--- src/rtl/uart_rx_framer_pkg.sv ---
// Shared UART receive definitions: state encoding, oversampling constants
// and the baud tick divisor calculation (also used by the TX side).
package uart_rx_framer_pkg;

    localparam int OVERSAMPLE = 16;
    localparam int HALF_BIT   = 8;

    typedef enum logic [2:0] {
        ST_WAIT_IDLE = 3'd0,
        ST_IDLE      = 3'd1,
        ST_START     = 3'd2,
        ST_DATA      = 3'd3,
        ST_STOP      = 3'd4
    } rx_state_t;

    // Rounded-to-nearest divisor from system clock to the oversample tick, never below 1.
    function automatic int tick_div_calc(input int clk_hz, input int baud);
        longint den;
        longint q;
        den = longint'(baud) * longint'(OVERSAMPLE);
        q   = (longint'(clk_hz) + den / 2) / den;
        return (q < 1) ? 1 : int'(q);
    endfunction

endpackage

--- src/rtl/uart_rx_framer_if.sv ---
// Serial pin, byte hand-off and status signals between the RX framer and its consumer.
interface uart_rx_framer_if;

    logic       UartRxWire;
    logic       ClearErr;
    logic       RxReady;
    logic [7:0] RxData;
    logic       RxValid;
    logic       FrameErr;
    logic       Overrun;
    logic       Busy;

    modport master (
        input  UartRxWire, ClearErr, RxReady,
        output RxData, RxValid, FrameErr, Overrun, Busy
    );

    modport slave (
        output UartRxWire, ClearErr, RxReady,
        input  RxData, RxValid, FrameErr, Overrun, Busy
    );

endinterface

--- src/rtl/uart_rx_framer_baud_tick.sv ---
// Free-running down-counter producing a one-cycle oversample tick every TICK_DIV clocks.
module uart_baud_tick #(
    parameter int TICK_DIV = 27
) (
    input  logic clk_sys,
    input  logic rst_b,
    output logic tick
);

    localparam int CW = (TICK_DIV > 1) ? $clog2(TICK_DIV) : 1;
    localparam logic [CW-1:0] RELOAD = CW'(TICK_DIV - 1);

    logic [CW-1:0] cnt;

    always_ff @(posedge clk_sys) begin
        if (!rst_b) begin
            cnt <= '0;
        end else if (cnt == '0) begin
            cnt <= RELOAD;
        end else begin
            cnt <= cnt - CW'(1);
        end
    end

    assign tick = (cnt == '0);

endmodule

--- src/rtl/uart_rx_framer.sv ---
// 8N1 UART receiver: two-flop sync, 16x oversampled framing, single-entry output buffer.
//
// state        | meaning
// WAIT_IDLE    | waiting for 16 consecutive idle-high ticks before trusting a start edge
// IDLE         | line idle, watching for a synced 1->0 transition
// START        | half a bit into the start bit, confirming it is still low
// DATA         | sampling 8 data bits LSB first at bit centres
// STOP         | sampling the stop bit, delivering or flagging the byte
module uart_rx_framer
    import uart_rx_framer_pkg::*;
#(
    parameter int CLK_HZ = 50000000,
    parameter int BAUD   = 115200
) (
    input  logic             Clk,
    input  logic             ResetN,
    uart_rx_framer_if.master bus
);

    localparam int TICK_DIV = tick_div_calc(CLK_HZ, BAUD);
    localparam logic [3:0] PH_FULL = 4'(OVERSAMPLE - 1);
    localparam logic [3:0] PH_HALF = 4'(HALF_BIT - 1);

    rx_state_t  state, state_nxt;
    logic       tick;
    logic       sync1, sync2, rx_prev;
    logic [3:0] ph_cnt;
    logic [2:0] bit_cnt;
    logic [7:0] shreg;
    logic [7:0] data_q;
    logic       valid_q, ferr_q, ovr_q;
    logic       ph_zero, fall_det, sample;
    logic       start_ok, shift_en, stop_ok, stop_bad, busy;

    uart_baud_tick #(.TICK_DIV(TICK_DIV)) u_tick (
        .clk_sys (Clk),
        .rst_b   (ResetN),
        .tick    (tick)
    );

    always_ff @(posedge Clk) begin
        if (!ResetN) begin
            sync1   <= 1'b1;
            sync2   <= 1'b1;
            rx_prev <= 1'b1;
        end else begin
            sync1   <= bus.UartRxWire;
            sync2   <= sync1;
            rx_prev <= sync2;
        end
    end

    assign ph_zero  = (ph_cnt == 4'd0);
    assign fall_det = rx_prev & ~sync2;
    assign sample   = tick & ph_zero;

    always_ff @(posedge Clk) begin
        if (!ResetN) state <= ST_WAIT_IDLE;
        else         state <= state_nxt;
    end

    always_comb begin
        state_nxt = state;
        case (state)
            ST_WAIT_IDLE: if (sample && sync2)               state_nxt = ST_IDLE;
            ST_IDLE:      if (fall_det)                      state_nxt = ST_START;
            ST_START:     if (sample)                        state_nxt = sync2 ? ST_IDLE : ST_DATA;
            ST_DATA:      if (sample && bit_cnt == 3'd0)     state_nxt = ST_STOP;
            ST_STOP:      if (sample)                        state_nxt = sync2 ? ST_IDLE : ST_WAIT_IDLE;
            default:                                         state_nxt = ST_WAIT_IDLE;
        endcase
    end

    always_comb begin
        busy     = (state != ST_IDLE);
        start_ok = 1'b0;
        shift_en = 1'b0;
        stop_ok  = 1'b0;
        stop_bad = 1'b0;
        case (state)
            ST_START: start_ok = sample & ~sync2;
            ST_DATA:  shift_en = sample;
            ST_STOP: begin
                stop_ok  = sample & sync2;
                stop_bad = sample & ~sync2;
            end
            default: ;
        endcase
    end

    // Phase counter: preloaded to a half bit while idle so the start bit is checked at its centre.
    always_ff @(posedge Clk) begin
        if (!ResetN) begin
            ph_cnt  <= PH_FULL;
            bit_cnt <= 3'd0;
            shreg   <= 8'h00;
        end else begin
            case (state)
                ST_IDLE: ph_cnt <= PH_HALF;
                ST_WAIT_IDLE: begin
                    if (tick) begin
                        if (!sync2)        ph_cnt <= PH_FULL;
                        else if (!ph_zero) ph_cnt <= ph_cnt - 4'd1;
                    end
                end
                default: if (tick) ph_cnt <= ph_zero ? PH_FULL : ph_cnt - 4'd1;
            endcase
            if (start_ok)      bit_cnt <= 3'd7;
            else if (shift_en) bit_cnt <= bit_cnt - 3'd1;
            if (shift_en)      shreg <= {sync2, shreg[7:1]};
        end
    end

    // A hand-off on the same edge as a new byte frees the buffer, so that is a load, not an overrun.
    always_ff @(posedge Clk) begin
        if (!ResetN) begin
            data_q  <= 8'h00;
            valid_q <= 1'b0;
            ferr_q  <= 1'b0;
            ovr_q   <= 1'b0;
        end else begin
            ferr_q <= stop_bad;
            if (stop_ok && (!valid_q || bus.RxReady)) begin
                data_q  <= shreg;
                valid_q <= 1'b1;
            end else if (valid_q && bus.RxReady) begin
                valid_q <= 1'b0;
            end
            if (stop_ok && valid_q && !bus.RxReady) ovr_q <= 1'b1;
            else if (bus.ClearErr)                  ovr_q <= 1'b0;
        end
    end

    assign bus.RxData   = data_q;
    assign bus.RxValid  = valid_q;
    assign bus.FrameErr = ferr_q;
    assign bus.Overrun  = ovr_q;
    assign bus.Busy     = busy;

endmodule

--- src/flat_wrapper.sv ---
// flat-port wrapper written by rule: the top's interface ports become plain ports
module uart_rx_framer_flat import uart_rx_framer_pkg::*;
#(
    parameter int CLK_HZ = 50000000,
    parameter int BAUD   = 115200
)
  (Clk, ResetN, bus_UartRxWire, bus_ClearErr, bus_RxReady, bus_RxData, bus_RxValid, bus_FrameErr, bus_Overrun, bus_Busy);
  uart_rx_framer_if bus_i ();
  input  logic Clk;
  input  logic ResetN;
  input wire logic [$bits(bus_i.UartRxWire)-1:0] bus_UartRxWire;
  input wire logic [$bits(bus_i.ClearErr)-1:0] bus_ClearErr;
  input wire logic [$bits(bus_i.RxReady)-1:0] bus_RxReady;
  output wire logic [$bits(bus_i.RxData)-1:0] bus_RxData;
  output wire logic [$bits(bus_i.RxValid)-1:0] bus_RxValid;
  output wire logic [$bits(bus_i.FrameErr)-1:0] bus_FrameErr;
  output wire logic [$bits(bus_i.Overrun)-1:0] bus_Overrun;
  output wire logic [$bits(bus_i.Busy)-1:0] bus_Busy;
  assign bus_i.UartRxWire = bus_UartRxWire;
  assign bus_i.ClearErr = bus_ClearErr;
  assign bus_i.RxReady = bus_RxReady;
  assign bus_RxData = bus_i.RxData;
  assign bus_RxValid = bus_i.RxValid;
  assign bus_FrameErr = bus_i.FrameErr;
  assign bus_Overrun = bus_i.Overrun;
  assign bus_Busy = bus_i.Busy;
  uart_rx_framer #(.CLK_HZ(CLK_HZ), .BAUD(BAUD)) u_core (.Clk(Clk), .ResetN(ResetN), .bus(bus_i));
endmodule
--- config.mk ---
export PLATFORM = ihp-sg13g2
export DESIGN_NAME = uart_rx_framer_flat
export DESIGN_NICKNAME = d
export VERILOG_FILES = /design/src/rtl/uart_rx_framer_pkg.sv /design/src/rtl/uart_rx_framer_if.sv /design/src/rtl/uart_rx_framer_baud_tick.sv /design/src/rtl/uart_rx_framer.sv /design/src/flat_wrapper.sv
export SDC_FILE = /design/constraint.sdc
export NUM_CORES = 1
export LEC_CHECK = 0
export BUFFER_PORTS_ARGS = -buffer_cell sg13g2_buf_2
export CORE_UTILIZATION = 50
export CTS_CLUSTER_DIAMETER = 120
export CTS_CLUSTER_SIZE = 4
export DETAILED_ROUTE_END_ITERATION = 7
export PLACE_DENSITY = 0.71
export SLEW_MARGIN = 20
export SYNTH_ARGS = -nofsm -noshare
export SYNTH_HDL_FRONTEND = slang
export SYNTH_SLANG_ARGS = --single-unit
--- constraint.sdc ---
create_clock -name Clk -period 2 [get_ports Clk]
set_input_delay 0.4 -clock Clk [delete_from_list [all_inputs] [get_ports Clk]]
set_output_delay 0.4 -clock Clk [all_outputs]
set_load 0.05 [all_outputs]
Yosys cells after proc, flatten, opt, wreduce, memory -nomap -nowiden
Index checks and enable logic that the tools add are counted.
Widths: inputs -> output; s select.
{"block": "op_classes", "n_addsub": 3, "multipliers": 0, "div": 0, "magnitude_cmp": 0, "n_eq_ne": 12, "n_shift": 0, "mux": 24, "bitwise_logic": 6, "n_reduce_logical": 21}
{"op": "$mux 3", "n": 7}
{"op": "$mux 4", "n": 5}
{"op": "$pmux 3 s5", "n": 1}
{"op": "$ne 2x1->1 const B", "n": 6}
{"op": "$mux 1", "n": 8}
{"op": "$pmux 4 s2", "n": 1}
{"op": "$reduce_bool 2->1", "n": 4}
{"op": "$eq 3x2->1 const B", "n": 2}
{"op": "$logic_and 1x1->1", "n": 6}
{"op": "$logic_not 3->1", "n": 2}
{"op": "$logic_not 5->1", "n": 1}
{"op": "$mux 5", "n": 1}
{"op": "$reduce_and 5->1", "n": 1}
{"op": "$sub 5x1->5 const B", "n": 1}
{"op": "$and 1x1->1", "n": 4}
{"op": "$logic_not 4->1", "n": 1}
{"op": "$sub 4x1->4 const B", "n": 1}
{"op": "$eq 3x1->1 const B", "n": 1}
{"op": "$eq 3x3->1 const B", "n": 1}
{"op": "$ne 3x1->1 const B", "n": 1}
{"op": "$ne 3x3->1 const B", "n": 1}
{"op": "$reduce_and 3->1", "n": 1}
{"op": "$sub 3x1->3 const B", "n": 1}
{"op": "$logic_not 1->1", "n": 2}
{"op": "other kinds (5)", "n": 6}
{"block": "totals", "reg_bits": 37, "latchBits": 0, "mem_bits_rw": 0, "rom_bits": 0, "in_bits": 5, "out_inout_bits": 12, "wordCells": 79, "n_memories": 0}

Logic depth before layout (Yosys ltp)
Gate-level depths: netlist of the first run.
{"block": "logic_depth", "word_depth": 7, "ltp_mapped": 8, "mapped_depth_nobuf": 5}

Modules after synthesis
Synthesis of the first run repeated with hierarchy kept, for this count alone.
{"block": "unflattened", "hier_cells": 204, "hier_area_um2": 3541.6}
{"mod": "uart_rx_framer", "n_inst": 1, "cells_per_inst": 182, "area_each_um2": 3117.0, "seq_area_each_um2": 1567.6}
{"mod": "uart_baud_tick", "n_inst": 1, "cells_per_inst": 22, "area_each_um2": 424.6, "seq_area_each_um2": 244.9}

Worst setup path after synthesis of the first run
OpenSTA, ideal clock, no wires.
{"block": "synth_timing", "path_type": "reg2reg", "startpoint": "register u_core.u_tick.cnt[0]", "endpoint": "register u_core.shreg[6]", "setup_time_ns": 0.127, "t_arrival_ns": 1.113, "required_time_ns": 1.873, "setup_slack_ns": 0.760, "path_stages_with_launch": 8, "path_buffers": 2, "synth_period_minus_slack_ns": 1.240, "path_cell_list": "dfrbpq_1 or4_2 nor4_2 and2_1 buf_8 buf_16 nand3_1 o21ai_1"}
{"block": "synth_via", "elab_chain_len": 3}
{"item": "start: declaration", "line": "uart_rx_framer_baud_tick.sv:13", "source": "logic [CW-1:0] cnt;"}
{"item": "start signal: assignment", "line": "uart_rx_framer_baud_tick.sv:21", "source": "cnt <= cnt - CW'(1);"}
{"item": "$logic_not 5->1", "line": "uart_rx_framer_baud_tick.sv:25", "source": "assign tick = (cnt == '0);"}
{"item": "$and 1x1->1", "line": "uart_rx_framer.sv:55", "source": "assign sample = tick & ph_zero;"}
{"item": "$mux 1", "line": "uart_rx_framer.sv:80", "source": "case (state)"}
{"item": "end signal: assignment", "line": "uart_rx_framer.sv:110", "source": "if (shift_en) shreg <= {sync2, shreg[7:1]};"}
{"item": "end: declaration", "line": "uart_rx_framer.sv:29", "source": "logic [7:0] shreg;"}
No other way between the ends.
A chain may end at the register's enable or synchronous reset.

Worst setup path after layout of the first run
Ends and elaborated chain as after synthesis.

==> flow_summary.json, run 1 <==
{
  "via_per_inst": 5.25,
  "r2r-end": "u_core.shreg[6]$_SDFFE_PN0P_",
  "place_inst": 239,
  "fin_skew_ns": 0.00706,
  "avgSynthCellArea_um2": 18.0,
  "dpl.hpwl_mm": 3.44,
  "ant_nets": 0,
  "fp.dieH_um": 117,
  "dieArea_mm2": 0.0136,
  "clk_latency_ns": 0.22,
  "overflow": 0,
  "worstSetupEndpoint": "u_core.shreg[6]$_SDFFE_PN0P_",
  "dr.pass1.iters": 4,
  "coreArea_mm2": 0.00644,
  "worst_pin_slew_ns": 0.251,
  "synthTopCellsByArea": "dfrbpq_1 54%, mux2_1 6.0%, a21oi_1 4.1%",
  "wl_mm": 4.58,
  "drc": 0,
  "syn_to_final_growth_pct": 14.4,
  "finalCriticalPeriod_ns": 1.43,
  "total_power_mw": 1.60,
  "clockPowerShare": 0.209,
  "die_x_um": 117,
  "power_density_mw_per_mm2": 420,
  "syn_inst": 185,
  "io_buffers": 16,
  "timing.final.crit_share": 0.717,
  "ctsHtreeMaxLevel": 3,
  "tap_cells": 0,
  "ys_seq_area_frac": 0.544,
  "insertedDiodeCount": 0,
  "max_stage_delay_ns": 0.31,
  "cts_resized": 0,
  "finalSetupTns_ns": 0,
  "vdd_ir_drop_max_mv": 3.97,
  "hold_path.class": "reg -> reg",
  "gp_congestion": 0.465,
  "routedWlPerCell_um": 18.3,
  "critPathLaunchType": "flip-flop",
  "hold_violations": 0,
  "grt_setup_unrepaired": "no",
  "cp_max_fo": 8,
  "first_iter_violations": 39,
  "worst_setup_path_end_kind": "flip-flop",
  "slew_violations": 0,
  "setup_viol": 0,
  "status": "completed",
  "r2r-start": "u_core.u_tick.cnt[0]$_SDFF_PP0_",
  "cts_tree": "built",
  "metal2_length_mm": 2.34,
  "wl_metal3_mm": 2.11,
  "pin_count": 17,
  "grt_pass1_wl_mm": 7.55,
  "dp_worst_setup_slack_ns": 0.573,
  "numCtsBuffers": 9,
  "track_usage": 0.0507,
  "cts.clk_slew.worst_paths_ns": 0.04,
  "p_leak_nw": 178,
  "power_frac_seq": 0.688,
  "clock_sinks": 37,
  "grt_max_degree": 9,
  "synth_top_area_frac": 0.544,
  "syn_area_mm2": 0.00333,
  "ff2ff_path_depth": 6,
  "rows": 21,
  "swShare": 0.184,
  "ys_warn_count": 1,
  "slowest_stage": "or4_2",
  "switchingPower_mw": 0.295,
  "initial_core_util": 0.518,
  "cap_violations": 0,
  "intPower_mw": 1.31,
  "synth_top_area_cell": "dfrbpq_1",
  "drive_above_1_share": 0.116,
  "grt_antenna_before_repair": 0,
  "slew_headroom": 0.900,
  "synth-seq-cells": 37,
  "nets": 255,
  "fin_util": 0.592,
  "final.setup.worst_slack_ns": 0.565,
  "reg2reg_slack_ns": 0.57,
  "synth_cell_types": 31,
  "crit_start": "u_core.u_tick.cnt[0]$_SDFF_PP0_",
  "crit_chain": "or4_2 -> nor4_2 -> and2_1 -> buf_1 -> nand3_1 -> o21ai_1",
  "clk_path_buf_depth": 2,
  "crit_arrival_ns": 1.53,
  "vias": 1318,
  "required_ns": 2.09,
  "cts_setup_buffers": 0,
  "fin_cells": 251,
  "postCtsHoldBufs": 0,
  "fmax_ghz": 0.697,
  "cts_root_buf": "buf_4",
  "grt_pass1_vias": 1334,
  "wl_metal4_um": 132,
  "critPathKind": "reg -> reg",
  "drv_fanout": 0,
  "p_comb_frac": 0.103
}
## synth_stat cells (all sizes together)
cell and instances:
dfrbpq 37, nand2 17, a21oi 15, o21ai 15
and2 14, nor2 14, mux2 11, nand2b 10
nand3 10, buf 9, nor3 6, inv 5
nand4 3, nor2b 3, or4 3, a22oi 2
nand3b 2, nor4 2, a21o 1, and3 1
and4 1, or2 1, tiehi 1, xnor2 1
xor2 1
## worst min path at each step
| stage | slack, ns | endpoint | depth (start not counted) | start |
|---|---|---|---|---|
| finish | 0.28 | u_core.sync2$_SDFF_PN1_ | 1 | u_core.sync1$_SDFF_PN1_ |
| global route | 0.30 | u_core.sync2$_SDFF_PN1_ | 1 | u_core.sync1$_SDFF_PN1_ |
| CTS | 0.29 | u_core.sync2$_SDFF_PN1_ | 1 | u_core.sync1$_SDFF_PN1_ |
| detailed placement | 0.28 | u_core.sync2$_SDFF_PN1_ | 1 | u_core.sync1$_SDFF_PN1_ |
| global placement | 0.27 | u_core.sync2$_SDFF_PN1_ | 1 | u_core.sync1$_SDFF_PN1_ |
| floorplan | 0.25 | u_core.sync2$_SDFF_PN1_ | 1 | u_core.sync1$_SDFF_PN1_ |
## layout by cell type (no fill, tap or decap), drive strengths merged
master | Yosys | final
and2 | 14 | 14
nand3b | 2 | 2
a21oi | 15 | 15
or2 | 1 | 1
or4 | 3 | 3
nor2 | 14 | 14
nor2b | 3 | 3
inv | 5 | 8
a22oi | 2 | 2
and4 | 1 | 1
nand2b | 10 | 10
and3 | 1 | 1
dfrbpq | 37 | 37
tiehi | 1 | 37
o21ai | 15 | 15
nor3 | 6 | 6
buf | 9 | 36
nand4 | 3 | 3
nand2 | 17 | 17
nor4 | 2 | 2
xor2 | 1 | 1
mux2 | 11 | 11
xnor2 | 1 | 1
nand3 | 10 | 10
a21o | 1 | 1
## worst max-delay path, delay by kind of cell, from the launching register on
kind | cells | cell delay, ns
AND/OR/NAND/NOR | 4 | 0.88
flip-flops | 1 | 0.22
buffers and inverters | 1 | 0.17
AO/OA/AOI/OAI | 1 | 0.05
## per-layer routing
layer,vias to the layer above,share of wire,GRT usage
Metal4,0,0.029,0
Metal2,536,0.51,0.124
Metal1,760,-,-
Metal3,22,0.46,0.0837
Metal5,-,0,0
## sequential cells by signal (all words and copies together) (netlist names)
signal and cells:
u_core.rx_prev 1, u_core.bus.RxData 8, u_core.state 3, u_core.bus.FrameErr 1
u_core.u_tick.cnt 5, u_core.shreg 8, u_core.sync2 1, u_core.bus.Overrun 1
u_core.bus.RxValid 1, u_core.ph_cnt 4, u_core.bit_cnt 3, u_core.sync1 1
## power by group through the flow
stage	logic, mW	registers (mW)	clock network (mW)
finish	0.165	1.10	0.335
global route	0.189	1.11	0.377
CTS	0.166	1.10	0.348
detailed placement	0.165	1.12	0
global placement	0.163	1.11	0
floorplan	0.151	1.11	0
## stage by stage
step	cell area, um2	hold slack [ns]
after floorplan	3590	0.253
after global placement	3670	0.274
after detailed placement	3670	0.278
after CTS	3810	0.288
after global routing	3810	0.299
final	3810	0.281
## area by class of cell
cell class	instances	area, um2
Inverter	5	27.2
Tie cell	37	269
Clock buffer	9	131
Timing Repair Buffer	27	225
Sequential cell	37	1810
Clock inverter	3	16.3
Multi-Input combinational cell	133	1330
Fill cell	367	2630
## kinds of logic after synthesis
group / after synthesis / share of synthesized area
multiplexers: 11 / 0.0599
AND/OR/NAND/NOR: 87 / 0.239
other: 1 / 0.00218
XOR/XNOR: 2 / 0.00871
buffers and inverters: 14 / 0.0544
flip-flops: 37 / 0.544
AO/OA/AOI/OAI: 33 / 0.0920
No activity file was read; power rests on OpenSTA's default activity.
==> run 2, diff against run 1 <==
clock period = 1.5 ns   (was 2 ns; I/O delays follow)
==> run 2 against run 1 <==
First-iteration DRC count rose by 51%. Global-route usage barely moved. Highest routed layer unchanged. Largest power group unchanged. Critical path depth did not move. Sequential share of layout area fell by 0.18 points. Routed wire length fell by 0.68%. Die area did not move. Flip-flop and latch count did not move. Register-to-register slack got worse by 0.43 ns. Clock skew fell by 0.0019 ns. Largest cell class unchanged.
==> flow_summary.json, run 2 (synthesis gave the netlist of run 1 again) <==
{
  "cts_resized": 0,
  "setup_viol": 0,
  "nets": 257,
  "required_ns": 1.60,
  "cts_setup_buffers": 0,
  "drive_above_1_share": 0.115,
  "rows": 21,
  "vias": 1334,
  "hold_depth": 2,
  "grt_max_degree": 9,
  "cts_tree": "built",
  "ant_nets": 0,
  "status": "completed",
  "hold_path_end": "u_core.sync1$_SDFF_PN1_",
  "overflow": 0,
  "drc": 0,
  "io_buffers": 16,
  "via_per_inst": 5.27,
  "grtUsagemetal4": 0,
  "final_cell_mix": "37 x dfrbpq_1, 37 x tiehi, 17 x nand2_1",
  "holdWs_ns": 0.240,
  "cap_violations": 0,
  "grtUsagemetal2": 0.126,
  "use_metal3": 0.0819,
  "grt_antenna_before_repair": 0,
  "postCtsHoldBufs": 0,
  "clk_path_buf_depth": 2,
  "cts.clk_slew.worst_paths_ns": 0.04,
  "crit_arrival_ns": 1.47,
  "hold_start": "bus_UartRxWire",
  "clock_sinks": 37,
  "slew_headroom": 0.914,
  "worst_setup_path_end_kind": "flip-flop",
  "cts_root_buf": "buf_4",
  "slew_violations": 0,
  "timing.final.crit_share": 0.912,
  "tap_cells": 0,
  "wl_metal3_mm": 2.16,
  "critPathLaunchType": "flip-flop",
  "critPathKind": "reg -> reg",
  "pin_count": 17,
  "dieArea_mm2": 0.0136,
  "numCtsBuffers": 9,
  "routedWlPerCell_um": 18.0,
  "syn_to_final_growth_pct": 14.8,
  "r2r-end": "u_core.bus.RxData[1]$_SDFFE_PN0P_",
  "ctsHtreeMaxLevel": 3,
  "r2r-start": "u_core.u_tick.cnt[0]$_SDFF_PP0_",
  "track_usage": 0.0506,
  "finalSetupTns_ns": 0,
  "cp_max_fo": 8,
  "fmax_ghz": 0.731,
  "grt_pass1_vias": 1359,
  "grt_setup_unrepaired": "no",
  "metal2_length_mm": 2.27,
  "first_iter_violations": 59,
  "power_density_mw_per_mm2": 557,
  "reg2reg_slack_ns": 0.13,
  "dpl.hpwl_mm": 3.52,
  "initial_core_util": 0.518,
  "finalCriticalPeriod_ns": 1.37,
  "vdd_ir_drop_max_mv": 4.28,
  "fin_skew_ns": 0.00514,
  "drv_fanout": 0,
  "grt_pass1_wl_mm": 7.59,
  "wl_mm": 4.55,
  "worst_pin_slew_ns": 0.216,
  "ff2ff_path_depth": 6,
  "p_leak_nw": 173,
  "wl_metal4_um": 119,
  "coreArea_mm2": 0.00644,
  "grt_busiest_layer": "Metal2",
  "die_x_um": 117,
  "hold_path.class": "in -> reg",
  "insertedDiodeCount": 0,
  "fp.dieH_um": 117,
  "postPlaceCellArea_mm2": 0.00368,
  "clk_latency_ns": 0.22,
  "gp_congestion": 0.465,
  "dr.pass1.iters": 4,
  "hold_violations": 0,
  "design_area_mm2": 0.00383
}
run 2: how the worst max path moves through the flow:
stage	start	to	slack (ns)
after floorplan	u_core.u_tick.cnt[0]$_SDFF_PP0_	u_core.shreg[6]$_SDFFE_PN0P_	0.26
after global placement	u_core.u_tick.cnt[0]$_SDFF_PP0_	u_core.bus.RxData[7]$_SDFFE_PN0P_	0.17
after detailed placement	u_core.u_tick.cnt[0]$_SDFF_PP0_	u_core.bus.RxData[4]$_SDFFE_PN0P_	0.13
after CTS	u_core.u_tick.cnt[0]$_SDFF_PP0_	u_core.bus.RxData[1]$_SDFFE_PN0P_	0.11
after global routing	u_core.u_tick.cnt[0]$_SDFF_PP0_	u_core.bus.RxData[4]$_SDFFE_PN0P_	0.03
final	u_core.u_tick.cnt[0]$_SDFF_PP0_	u_core.bus.RxData[1]$_SDFFE_PN0P_	0.13
run 2: layout make-up:
| class | instances | area (um2) |
|---|---|---|
| fillers | 372 | 2610 |
| flip-flops and latches | 37 | 1810 |
| multi-input cells | 133 | 1330 |
| tie cells | 37 | 269 |
| repair buffers | 29 | 240 |
| clock buffers | 9 | 131 |
| inverters | 5 | 27.2 |
| clock inverters | 3 | 16.3 |
run 2: stage by stage:
| step | cells | utilization | worst slack [ns] | total power, mW |
|---|---|---|---|---|
| 6_report | 253 | 0.594 | 0.132 | 2.13 |
| 5_1_grt | 253 | 0.594 | 0.0283 | 2.22 |
| 4_1_cts | 253 | 0.594 | 0.115 | 2.15 |
| 3_5_place_dp | 241 | 0.571 | 0.134 | 1.71 |
| 3_3_place_gp | 241 | 0.571 | 0.167 | 1.70 |
| 2_1_floorplan | 221 | - | 0.260 | 1.68 |
run 2: power breakdown:
group          switching, mW  internal [mW]
combinational          0.125         0.0944
clock                  0.212          0.225
sequential            0.0508           1.42
total                  0.389           1.74
run 2: critical path: stages (launching register included):
cell	delay (ns)
dfrbpq_1	0.22
or4_2	0.31
nor3_2	0.16
nand4_1	0.11
buf_1	0.20
mux2_1	0.17
and2_1	0.08
run 2: per-layer routing:
layer,part of all wire,vias up
Metal5,0,-
Metal4,0.026,0
Metal3,0.47,16
Metal2,0.50,557
Metal1,-,761
